**src/rtl/imem_loader_pkg.sv**
```systemverilog
// Shared types for the instruction-memory boot loader.
// The CHK state exists only when IMEM_LOADER_CHECKSUM_EN is defined.
package imem_loader_pkg;
    localparam int BYTES_PER_WORD = 4;
    localparam int LEN_BYTES      = 2;

    typedef logic [7:0] byte_t;

    typedef enum logic [2:0] {
        S_IDLE,
        S_LEN_LO,
        S_LEN_HI,
        S_DATA,
        S_WRITE,
`ifdef IMEM_LOADER_CHECKSUM_EN
        S_CHK,
`endif
        S_DONE,
        S_ERR
    } state_t;
endpackage

```
**src/rtl/imem_word_packer.sv**
```systemverilog
// Little-endian byte-to-word assembler: first byte lands in [7:0].
// word_full flags the push that completes a word.
module imem_word_packer
    import imem_loader_pkg::*;
#(
    parameter int WIDTH = 32
) (
    input  logic             clk,
    input  logic             rst_n,
    input  logic             flush,
    input  logic             push,
    input  logic [7:0]       din,
    output logic [WIDTH-1:0] word,
    output logic             word_full
);
    logic [1:0] cnt;

    assign word_full = push && (cnt == 2'(BYTES_PER_WORD - 1));

    always_ff @(posedge clk or negedge rst_n) begin
        if (!rst_n) begin
            cnt  <= '0;
            word <= '0;
        end else if (flush) begin
            cnt  <= '0;
            word <= '0;
        end else if (push) begin
            word[{cnt, 3'b000} +: 8] <= din;
            cnt                      <= cnt + 2'd1;
        end
    end
endmodule

```
**src/rtl/imem_loader.sv**
```systemverilog
// Boot loader: length-prefixed byte stream into instruction memory, then CPU release.
// Define IMEM_LOADER_CHECKSUM_EN to require a trailing XOR checksum byte.
module imem_loader
    import imem_loader_pkg::*;
#(
    parameter int WIDTH = 32,
    parameter int DEPTH = 1024
) (
    input  logic             clk,
    input  logic             rst_n,
    input  logic             start,
    input  logic [7:0]       rx_data,
    input  logic             rx_valid,
    output logic             rx_ready,
    output logic             mem_we,
    output logic [WIDTH-1:0] mem_addr,
    output logic [WIDTH-1:0] mem_wdata,
    output logic             busy,
    output logic             done,
    output logic             cpu_run,
    output logic             err
);
    localparam int ADDR_BITS = $clog2(DEPTH);
    localparam int LW        = LEN_BYTES * 8;
`ifdef IMEM_LOADER_CHECKSUM_EN
    localparam state_t S_FIN = S_CHK;
`else
    localparam state_t S_FIN = S_DONE;
`endif

    state_t               state, nxt;
    logic [ADDR_BITS:0]   word_idx;
    logic [LW-1:0]        len, len_in;
    logic                 hs, go, push, word_full, last_word;
    logic                 rdy_nxt, busy_nxt;

    assign hs        = rx_valid && rx_ready;
    assign go        = start && (state == S_IDLE || state == S_DONE || state == S_ERR);
    assign push      = hs && (state == S_DATA);
    assign len_in    = {rx_data, len[7:0]};
    assign last_word = (LW'(word_idx) + LW'(1)) == len;
    assign mem_addr  = WIDTH'({word_idx, 2'b00});

    imem_word_packer #(.WIDTH(WIDTH)) u_packer (
        .clk       (clk),
        .rst_n     (rst_n),
        .flush     (go),
        .push      (push),
        .din       (rx_data),
        .word      (mem_wdata),
        .word_full (word_full)
    );

`ifdef IMEM_LOADER_CHECKSUM_EN
    byte_t csum;
    always_ff @(posedge clk or negedge rst_n) begin
        if (!rst_n)    csum <= '0;
        else if (go)   csum <= '0;
        else if (push) csum <= csum ^ rx_data;
    end
`endif

    always_comb begin
        nxt = state;
        case (state)
            S_IDLE:   if (go) nxt = S_LEN_LO;
            S_LEN_LO: if (hs) nxt = S_LEN_HI;
            S_LEN_HI: if (hs) begin
                if (len_in == '0)             nxt = S_FIN;
                else if (32'(len_in) > DEPTH) nxt = S_ERR;
                else                          nxt = S_DATA;
            end
            S_DATA:   if (word_full) nxt = S_WRITE;
            S_WRITE:  nxt = last_word ? S_FIN : S_DATA;
`ifdef IMEM_LOADER_CHECKSUM_EN
            S_CHK:    if (hs) nxt = (rx_data == csum) ? S_DONE : S_ERR;
`endif
            S_DONE,
            S_ERR:    if (go) nxt = S_LEN_LO;
            default:  nxt = S_IDLE;
        endcase
    end

    // Outputs are decoded from the next state so they line up with the state register.
    always_comb begin
        rdy_nxt  = (nxt == S_LEN_LO) || (nxt == S_LEN_HI) || (nxt == S_DATA);
`ifdef IMEM_LOADER_CHECKSUM_EN
        rdy_nxt  = rdy_nxt || (nxt == S_CHK);
`endif
        busy_nxt = !((nxt == S_IDLE) || (nxt == S_DONE) || (nxt == S_ERR));
    end

    always_ff @(posedge clk or negedge rst_n) begin
        if (!rst_n) begin
            state    <= S_IDLE;
            rx_ready <= 1'b0;
            mem_we   <= 1'b0;
            busy     <= 1'b0;
            done     <= 1'b0;
            cpu_run  <= 1'b0;
            err      <= 1'b0;
            word_idx <= '0;
            len      <= '0;
        end else begin
            state    <= nxt;
            rx_ready <= rdy_nxt;
            mem_we   <= (nxt == S_WRITE);
            busy     <= busy_nxt;
            done     <= (nxt == S_DONE);
            cpu_run  <= (nxt == S_DONE);
            err      <= (nxt == S_ERR);
            if (go) begin
                word_idx <= '0;
                len      <= '0;
            end
            if (state == S_LEN_LO && hs) len[7:0] <= rx_data;
            if (state == S_LEN_HI && hs) len      <= len_in;
            if (state == S_WRITE)        word_idx <= word_idx + 1'b1;
        end
    end
endmodule
```
**config.mk**
```make
export PLATFORM = asap7
export DESIGN_NAME = imem_loader
export DESIGN_NICKNAME = d
export VERILOG_FILES = /design/src/rtl/imem_loader_pkg.sv /design/src/rtl/imem_word_packer.sv /design/src/rtl/imem_loader.sv
export SDC_FILE = /design/constraint.sdc
export NUM_CORES = 1
export LEC_CHECK = 0
export BUFFER_PORTS_ARGS = -buffer_cell BUFx2_ASAP7_75t_R
export CAP_MARGIN = 20
export CORE_UTILIZATION = 51
export CORNER = BC
export DETAILED_ROUTE_END_ITERATION = 8
export PLACE_DENSITY_LB_ADDON = 0.3
export SKIP_LAST_GASP = 1
export SYNTH_ARGS = -nofsm -noshare
export SYNTH_HDL_FRONTEND = slang
export SYNTH_SLANG_ARGS = --single-unit
```
**constraint.sdc**
```tcl
# times in ps, capacitances in fF
create_clock -name clk -period 240 [get_ports clk]
set_clock_uncertainty 20 [all_clocks]
set_input_delay 36 -clock clk [delete_from_list [all_inputs] [get_ports clk]]
set_output_delay 36 -clock clk [all_outputs]
set_load 1 [all_outputs]
```
==> results_dict.tcl, run 1 <==
set metrics [dict create \
    status "finished with violations" \
    violations "setup timing" \
    num_vias 4188 \
    finalCritPeriodShare_pct 103 \
    finalSetupViolations 4 \
    fmaxAchievable_mhz 4030 \
    cts_sinks 69 \
    final_cells 657 \
    ys_ff_latch 69 \
    cp_max_fo 7 \
    peakVddDrop_v 0.00933 \
    clk_latency_ps 47 \
    row_count 38 \
    crit_arrival_ps 273 \
    power_switching_mw 0.680 \
    drc 0 \
    hp-start "start" \
    area_growth_pct 23.9 \
    htree_levels 3 \
    die_x_microns 12.5 \
    async_flop_share_pct 100 \
    io_pins 82 \
    fp.dieH_microns 12.5 \
    hold_ws_ps 3.29 \
    grt.total_usage_pct 9.12 \
    drive_gt1_share_pct 39.4 \
    cp.required_ps 265 \
    p_int_mw 1.09 \
    reg2regPathDepth 7 \
    tritoncts "built" \
    clk_pin_slew_ps 29 \
    gp_congestion 0.568 \
    setup_slack_ps -7.98 \
    r2r-start "word_idx[0]" \
    drt_wl_total_mm 1.17 \
    fp.dieArea_sq_um 157 \
    rsz0062_at_grt "true" \
    dp_cells 621 \
    multi_input_area_sq_um 24.1 \
    min_path_type "in2reg" \
    hold_path_depth 5 \
    fin_util_pct 65.3 \
    ff2ff_setup_slack_ps -8 \
    grt_start_max_net_pins 31 \
    syn_area_per_cell_sq_um 0.140 \
    fin_nets 588 \
    fin_area_sq_um 70.2 \
    synth_flop_cell "DFFASRHQNx1" \
    grt_pass1_wl_mm 1.88 \
    fillers 604 \
    seq_area_sq_um 26.2 \
    dp_hpwl_microns 852 \
    p_per_area_nw_per_um2 25200 \
    clk_path_buf_depth 2 \
    wl_per_cell_microns 1.79 \
    numCtsBuffers 9 \
    critPathKind "reg2reg" \
    hold_violations 0 \
    end_kind "register" \
    hold_end "word_idx[1]" \
    root_buffer "BUFx2" \
    rr_endpoint "busy" \
    place.port_buffers 60 \
    p_seq_share_pct 34.8 \
    cellLeakagePower_nw 36.1 \
    min_period_ps 248 \
    syn-cell-area_sq_um 56.7 \
    drt_iter0_drc 107 \
    worstMarginPinSlew_ps 90.1 \
    final_antenna_net_count 0 \
    routed_via_density 6.37 \
    first_global_vias 3902 \
    startpoint_type "register" \
    core_sq_um 107 \
    diodes 0 \
    relSlewSlack_pct 71.8 \
    maxCapViolCount 0 \
    dpl_cell_area_sq_um 67.4 \
    first_pass_iters 4 \
    initial_core_util_pct 52.7 \
    swShare_pct 38.5 \
    yosys_warnings 1 \
    p_clk_share_pct 14.9 \
    synth.distinct_cells 34 \
    drv_slew 0 \
    syn_inst 404 \
    overflow 0 \
    comb_power_share_pct 50.3 \
    ys_seq_area_share_pct 46.2 \
]
critical path, cell delays in order (launching register included):
cell	delay, ps
DFFASRHQNx1	47
OR5x2	49
OR4x1	35
XNOR2x1	19
AOI211x1	14
AND5x2	28
AOI21x1	11
AO21x2	21
layer usage:
| metal | wire length (microns) | vias up | global-route usage [%] |
|---|---|---|---|
| M7 | 0 | - | 0 |
| M6 | 0 | 0 | 0 |
| M5 | 41 | 0 | 3.35 |
| M4 | 115 | 52 | 2.43 |
| M3 | 590 | 293 | 18.2 |
| M2 | 426 | 2278 | 20.8 |
| M1 | - | 1565 | - |
flip-flops by register name (all words and copies together), names as in the netlist:
name / cells
u_packer.word: 32
len: 16
word_idx: 11
state: 3
u_packer.cnt: 2
busy: 1
cpu_run: 1
err: 1
mem_we: 1
rx_ready: 1
worst max path at each step:
stage / start / to
floorplan: word_idx[4] / cpu_run
global placement: word_idx[4] / busy
detailed placement: word_idx[4] / busy
CTS: word_idx[4] / busy
global route: word_idx[4] / state[2]
finish: word_idx[0] / busy
area by class of cell:
| cell class | instances | share of cell area [%] |
|---|---|---|
| clock buffers | 10 | 1.18 |
| clock inverters | 6 | 0.768 |
| inverters | 62 | 3.92 |
| multi-input cells | 222 | 34.3 |
| flip-flops and latches | 69 | 37.2 |
| well taps | 76 | 3.16 |
| tie cells | 90 | 5.61 |
| repair buffers | 122 | 13.8 |
cell usage in the layout (no fill, tap or decap), types with 16 or more instances in the layout:
master / count
TIELOx1: 21
DFFASRHQNx1: 69
AO22x1: 16
TIEHIx1: 69
BUFx3: 41
NOR2x1: 18
INVx1: 59
OA211x2: 34
BUFx2: 87
NAND2x1: 30
synthesized netlist by cell type (5+ instances only):
cell	n	area, sq um
AND2x2	8	0.700
AND3x1	13	1.14
AO21x1	14	1.22
AO22x1	16	2.10
BUFx2	44	3.21
DFFASRHQNx1	69	26.2
INVx1	62	2.71
NAND2x1	30	2.62
NOR2x1	18	1.57
OA211x2	34	3.97
OA21x2	7	0.714
OAI21x1	10	1.17
OR2x2	14	1.22
OR3x1	12	1.05
OR4x1	5	0.510
XNOR2x2	12	1.92
XOR2x2	6	0.962
what timing repair did:
action	CTS	global route
setup buffers	1	1
setup endpoints to repair	4	4
hold endpoints to repair	59	6
hold buffers	14	4
resized for setup	1	0
pin swaps	1	8
cell families (layout without fill, tap and decap cells):
family / after synthesis / count (layout) / synth area share, %
buffers and inverters: 111 / 200 / 11.5
XOR/XNOR: 19 / 19 / 5.40
AO/OA/AOI/OAI: 90 / 90 / 18.2
other: 2 / 90 / 0.154
AND/OR/NAND/NOR: 113 / 113 / 18.6
flip-flops: 69 / 69 / 46.2
power groups by stage:
stage	logic, mW	clock network [mW]	registers [mW]
after floorplan	0.679	0	0.629
after global placement	0.868	0	0.624
after detailed placement	0.879	0	0.623
after CTS	0.888	0.265	0.614
after global routing	0.929	0.277	0.623
final	0.889	0.264	0.615
stage by stage:
stage | setup WS, ps | TNS [ps] | power, mW
after global placement | 0.670 | 0 | 1.49
final | -7.98 | -29.8 | 1.77
after detailed placement | -3.04 | -9.07 | 1.50
after CTS | -6.98 | -26.3 | 1.77
after global routing | -13.6 | -53.1 | 1.83
after floorplan | -8.83 | -30.0 | 1.31
Note: power is estimated with default switching activity, not from simulation.
==> run 2: changes to the inputs <==
--- a/config.mk
+++ b/config.mk
@@ -6,11 +6,11 @@
 export NUM_CORES = 1
 export LEC_CHECK = 0
 export BUFFER_PORTS_ARGS = -buffer_cell BUFx2_ASAP7_75t_R
-export CAP_MARGIN = 20
 export CORE_UTILIZATION = 51
 export CORNER = BC
 export DETAILED_ROUTE_END_ITERATION = 8
 export PLACE_DENSITY_LB_ADDON = 0.3
+export SETUP_SLACK_MARGIN = 2.0
 export SKIP_LAST_GASP = 1
 export SYNTH_ARGS = -nofsm -noshare
 export SYNTH_HDL_FRONTEND = slang
==> run 2 against run 1 <==
The run still ends with setup timing unresolved; power down 1.1%; register-to-register slack about the same; combinational power about the same; maximum frequency up 0.12%; critical path depth unchanged; cell count down 0.76%; global-route usage up 0.074 points; sequential share of layout area up 0.27 points; setup slack better by 0.29 ps; critical path type unchanged; critical endpoint is now rx_ready; largest power group unchanged; highest routed layer unchanged.
==> results_dict.tcl, run 2 (same netlist as run 1, synthesis figures left out) <==
set metrics [dict create \
    cpPeakStageDelay_ps 49 \
    overflow 0 \
    maxCapViolCount 0 \
    first_pass_iters 4 \
    grt_start_max_net_pins 70 \
    cp_max_fo 7 \
    rsz0062_at_grt "true" \
    dp_hpwl_microns 827 \
    top_register "u_packer.word" \
    place.port_buffers 60 \
    die_x_microns 12.5 \
    peakVddDrop_v 0.00858 \
    clk_latency_ps 49 \
    routed_via_density 6.40 \
    tritoncts "built" \
    power_mw 1.75 \
    path_cells "OR5x2 -> OR4x1 -> XOR2x2 -> AOI211x1 -> AND5x2 -> AOI21x1 -> AND2x2" \
    hold_violations 0 \
    area_growth_pct 23.0 \
    grt_pass1_wl_mm 1.90 \
    cp_slowest_cell "OR5x2" \
    fin_setup_tns_ps -27.9 \
    fp.dieArea_sq_um 157 \
    final_cells 652 \
    relSlewSlack_pct 60.8 \
    cp.required_ps 254 \
    dp_cells 621 \
    layout_common_cells "86 x BUFx2, 69 x DFFASRHQNx1, 69 x TIEHIx1" \
    drt_wl_total_mm 1.15 \
    largest_register_ffs 32 \
    drc 0 \
    cts_sinks 69 \
    violations "setup timing" \
    drt_iter0_drc 98 \
    finalSetupViolations 4 \
    startpoint_type "register" \
    grt.total_usage_pct 9.20 \
    fin_nets 583 \
    setup_slack_ps -7.69 \
    worstMarginPinSlew_ps 126 \
    postCtsSetupRepairBufs 0 \
    htree_levels 3 \
    finalCritPeriodShare_pct 103 \
    final_common_cell "BUFx2" \
    root_buffer "BUFx2" \
    drive_gt1_share_pct 39.1 \
    core_sq_um 107 \
    critPathKind "reg2reg" \
    final_antenna_net_count 0 \
    first_global_vias 3911 \
    fmaxAchievable_mhz 4040 \
    io_pins 82 \
    numCtsBuffers 9 \
    fin_area_sq_um 69.7 \
    num_vias 4173 \
    crit_arrival_ps 262 \
    p_per_area_nw_per_um2 25100 \
    row_count 38 \
    reg.largest.list "u_packer.word x32, len x16, word_idx x11" \
    hold_ws_ps 2.23 \
    dpl_cell_area_sq_um 67.4 \
    min_period_ps 248 \
    clk_pin_slew_ps 29 \
    gp_congestion 0.572 \
    clk_path_buf_depth 2 \
    end_kind "register" \
    min_path_type "in2reg" \
    wl_per_cell_microns 1.77 \
    fp.dieH_microns 12.5 \
    diodes 0 \
    cellLeakagePower_nw 35.6 \
    drv_slew 0 \
    initial_core_util_pct 52.7 \
    status "finished with violations" \
]
==> run 2: cell types whose count changed in the layout (fill, tap and decap cells not counted), sizes merged <==
cell	delta
BUF	-4
INV	-1
==> run 2: worst max-delay path: cells and delay by family, from the launching register on <==
family | cells | cell delay (ps)
XOR/XNOR | 1 | 26
AO/OA/AOI/OAI | 2 | 22
AND/OR/NAND/NOR | 4 | 118
flip-flops | 1 | 47
==> run 2: final timing paths <==
path / slack [ps] / endpoint / start / cells after the start
worst max-delay path: -8 / rx_ready / word_idx[0] / 7
worst min-delay path: 2 / len[2] / rx_data[2] / 3
worst max register to register: -8 / rx_ready / word_idx[0] / 7
worst min register to register: 34 / len[14] / len[14] / 2
max in group asynchronous: 154 / word_idx[3] / rst_n / 4
min in group asynchronous: 4 / word_idx[5] / rst_n / 4
==> run 2: repair_timing <==
| action | CTS | global route |
|---|---|---|
| setup endpoints to repair | 4 | 4 |
| endpoints found under the hold margin | 101 | 5 |
| gates resized for setup | 1 | 1 |
| hold buffers | 12 | 3 |
| pin swaps | 5 | 0 |
==> run 2: area by class of cell <==
class	instances	area, sq um
sequential	69	26.2
clock buffer	11	0.802
timing repair buffer	117	9.32
multi-input combinational	222	24.1
fill	562	37.8
tap	76	2.22
inverter	62	2.76
tie	90	3.94
clock inverter	5	0.437
==> run 2: power breakdown <==
part	leakage [nW]	total, mW	switching, mW	internal [mW]
combinational	27.6	0.892	0.405	0.486
clock	0.805	0.242	0.167	0.0744
sequential	7.20	0.615	0.101	0.514
total	35.6	1.75	0.673	1.08
==> run 2: per-layer routing <==
metal	routed length (microns)	vias to the layer above	track usage (%)
M2	419	2290	21.5
M4	120	58	3.07
M1	-	1555	-
M3	571	270	17.6
M7	0	-	0
M5	42	0	3.10
M6	0	0	0
==> run 2: metrics by stage <==
step	worst slack [ps]	utilization, %
after global placement	0.660	62.7
after CTS	-6.20	64.6
final	-7.69	64.9
after global routing	-11.4	64.9
after floorplan	-8.83	-
after detailed placement	-3.77	62.7
==> run 3: changes to the inputs <==
--- a/config.mk
+++ b/config.mk
@@ -9,7 +9,7 @@
 export CORE_UTILIZATION = 51
 export CORNER = BC
 export DETAILED_ROUTE_END_ITERATION = 8
-export PLACE_DENSITY_LB_ADDON = 0.3
+export PLACE_DENSITY = 0.76
 export SETUP_SLACK_MARGIN = 2.0
 export SKIP_LAST_GASP = 1
 export SYNTH_ARGS = -nofsm -noshare
==> run 3 against run 2 <==
The flow still finishes with violations (setup timing); via count shrank 2.3%; global-route usage shrank 0.24 points; critical path type unchanged; die area is the same; first-iteration DRC count grew 34%; critical endpoint unchanged; critical path depth is the same; routed wire length shrank 0.69%; setup slack gained 4.8 ps; non-clock buffer count grew 3; core utilization grew 0.71 points; worst hold slack gained 1.8 ps.
==> results_dict.tcl, run 3 (same netlist as run 1, synthesis figures left out) <==
set metrics [dict create \
    crit_arrival_ps 257 \
    status "finished with violations" \
    first_global_vias 3831 \
    tritoncts "built" \
    comb_power_share_pct 48.9 \
    drv_slew 0 \
    final_common_cell "BUFx2" \
    die_x_microns 12.5 \
    cts_sinks 69 \
    startpoint_type "register" \
    overflow 0 \
    setup_slack_ps -2.94 \
    wl_m2_microns 422 \
    reg.largest.list "u_packer.word x32, len x16, word_idx x11" \
    numCtsBuffers 9 \
    layout_common_cells "84 x BUFx2, 69 x DFFASRHQNx1, 69 x TIEHIx1" \
    power_switching_mw 0.669 \
    cp.required_ps 254 \
    p_clk_share_pct 17.5 \
    root_buffer "BUFx2" \
    grt_start_max_net_pins 36 \
    io_pins 82 \
    crit_buf_inv 0 \
    m3_length_microns 562 \
    grt_use_m2_pct 20.4 \
    maxCapViolCount 0 \
    top_register "u_packer.word" \
    min_period_ps 243 \
    finalSetupViolations 4 \
    hold_violations 0 \
    critPathLaunch "word_idx[0]" \
    worstMarginPinSlew_ps 64.9 \
    cellLeakagePower_nw 36.4 \
    clk_path_buf_depth 2 \
    clk_latency_ps 48 \
    dp_hpwl_microns 831 \
    r2r-start "word_idx[0]" \
    fp.dieH_microns 12.5 \
    row_count 38 \
    diodes 0 \
    largest_register_ffs 32 \
    rsz0062_at_grt "true" \
    fmaxAchievable_mhz 4120 \
    initial_core_util_pct 52.7 \
    fin_nets 586 \
    first_pass_iters 4 \
    drt_iter0_drc 131 \
    drive_gt1_share_pct 39.0 \
    cp_slowest_cell "OR5x1" \
    grtUsagem3_pct 17.3 \
    hp-start "start" \
    drt_wl_total_mm 1.15 \
    path_cells "OR5x1 -> OR4x1 -> XOR2x2 -> AOI211x1 -> AND5x2 -> AOI21x1 -> AND2x2" \
    swShare_pct 36.7 \
    grt_use_m4_pct 2.70 \
    fp.dieArea_sq_um 157 \
    grt.total_usage_pct 8.96 \
    m4WireLength_microns 114 \
    relSlewSlack_pct 79.7 \
    clk_pin_slew_ps 28 \
    drc 0 \
    grt_pass1_wl_mm 1.84 \
    final_antenna_net_count 0 \
    p_seq_share_pct 33.6 \
    gp_congestion 0.551 \
    min_path_type "in2reg" \
    wl_per_cell_microns 1.75 \
    violations "setup timing" \
    critPathKind "reg2reg" \
    grt.busiest_layer "M2" \
    area_growth_pct 24.4 \
    place.port_buffers 60 \
    dp_cells 622 \
    cts_resized 0 \
    end_kind "register" \
    peakVddDrop_v 0.00874 \
    p_int_mw 1.15 \
    htree_levels 3 \
    cp_max_fo 6 \
    core_sq_um 107 \
    final_cells 655 \
    finalCritPeriodShare_pct 101 \
    cpPeakStageDelay_ps 47 \
    pre_cts_slack_ps -1.71 \
    cp_top_family "simple AND/OR/NAND/NOR gates" \
    p_per_area_nw_per_um2 25900 \
    routed_via_density 6.22 \
    num_vias 4077 \
]
-- run 3: metrics by stage --
step           TNS, ps  area, sq um  hold WS, ps  power, mW  util (%)
2_1_floorplan    -30.0         61.0       -0.903       1.31         -
3_3_place_gp         0         67.4         21.1       1.49      62.8
3_5_place_dp     -3.12         67.4         21.0       1.50      62.8
4_1_cts          -8.60         70.4        0.624       1.82      65.5
5_1_grt          -41.8         70.5        0.375       1.88      65.6
6_report         -10.0         70.5         4.05       1.82      65.6
-- run 3: worst paths after layout --
kind,endpoint,slack [ps],cells past startpoint
min in group asynchronous,busy,12,5
hold reg to reg,len[12],34,2
max in group asynchronous,len[3],157,5
setup / recovery,rx_ready,-3,7
setup reg to reg,rx_ready,-3,7
hold / removal,word_idx[1],4,5
-- run 3: power groups by stage --
| stage | Combinational, mW | Sequential (mW) | Clock, mW |
|---|---|---|---|
| 2_1_floorplan | 0.680 | 0.629 | 0 |
| 3_3_place_gp | 0.863 | 0.624 | 0 |
| 3_5_place_dp | 0.875 | 0.623 | 0 |
| 4_1_cts | 0.891 | 0.611 | 0.322 |
| 5_1_grt | 0.930 | 0.619 | 0.335 |
| 6_report | 0.891 | 0.612 | 0.320 |
-- run 3: worst register-to-register path, stage by stage, from the launching register on --
cell and delay, ps:
DFFASRHQNx1 46, OR5x1 47, OR4x1 32, XOR2x2 25
AOI211x1 9, AND5x2 22, AOI21x1 13, AND2x2 16
-- run 3: final cells by class --
| class | count | area, sq um |
|---|---|---|
| Tap cell | 76 | 2.22 |
| Timing Repair Buffer | 120 | 9.58 |
| Tie cell | 90 | 3.94 |
| Multi-Input combinational cell | 222 | 24.1 |
| Clock buffer | 13 | 1.47 |
| Inverter | 62 | 2.76 |
| Sequential cell | 69 | 26.2 |
| Fill cell | 612 | 37.0 |
| Clock inverter | 3 | 0.292 |
-- run 3: what timing repair did --
action | in CTS | in global routing
cloned | 0 | 0
setup buffers | 2 | 0
hold buffers | 14 | 1
pin swaps | 5 | 0
endpoints found under the hold margin | 83 | 1
setup endpoints to repair | 12 | 4
-- run 3: routing by layer --
layer  vias up  part of all wire [%]
M1        1561                     -
M6           0                     0
M5           0                   3.9
M2        2190                    37
M3         273                    49
M4          53                    10
M7           -                     0
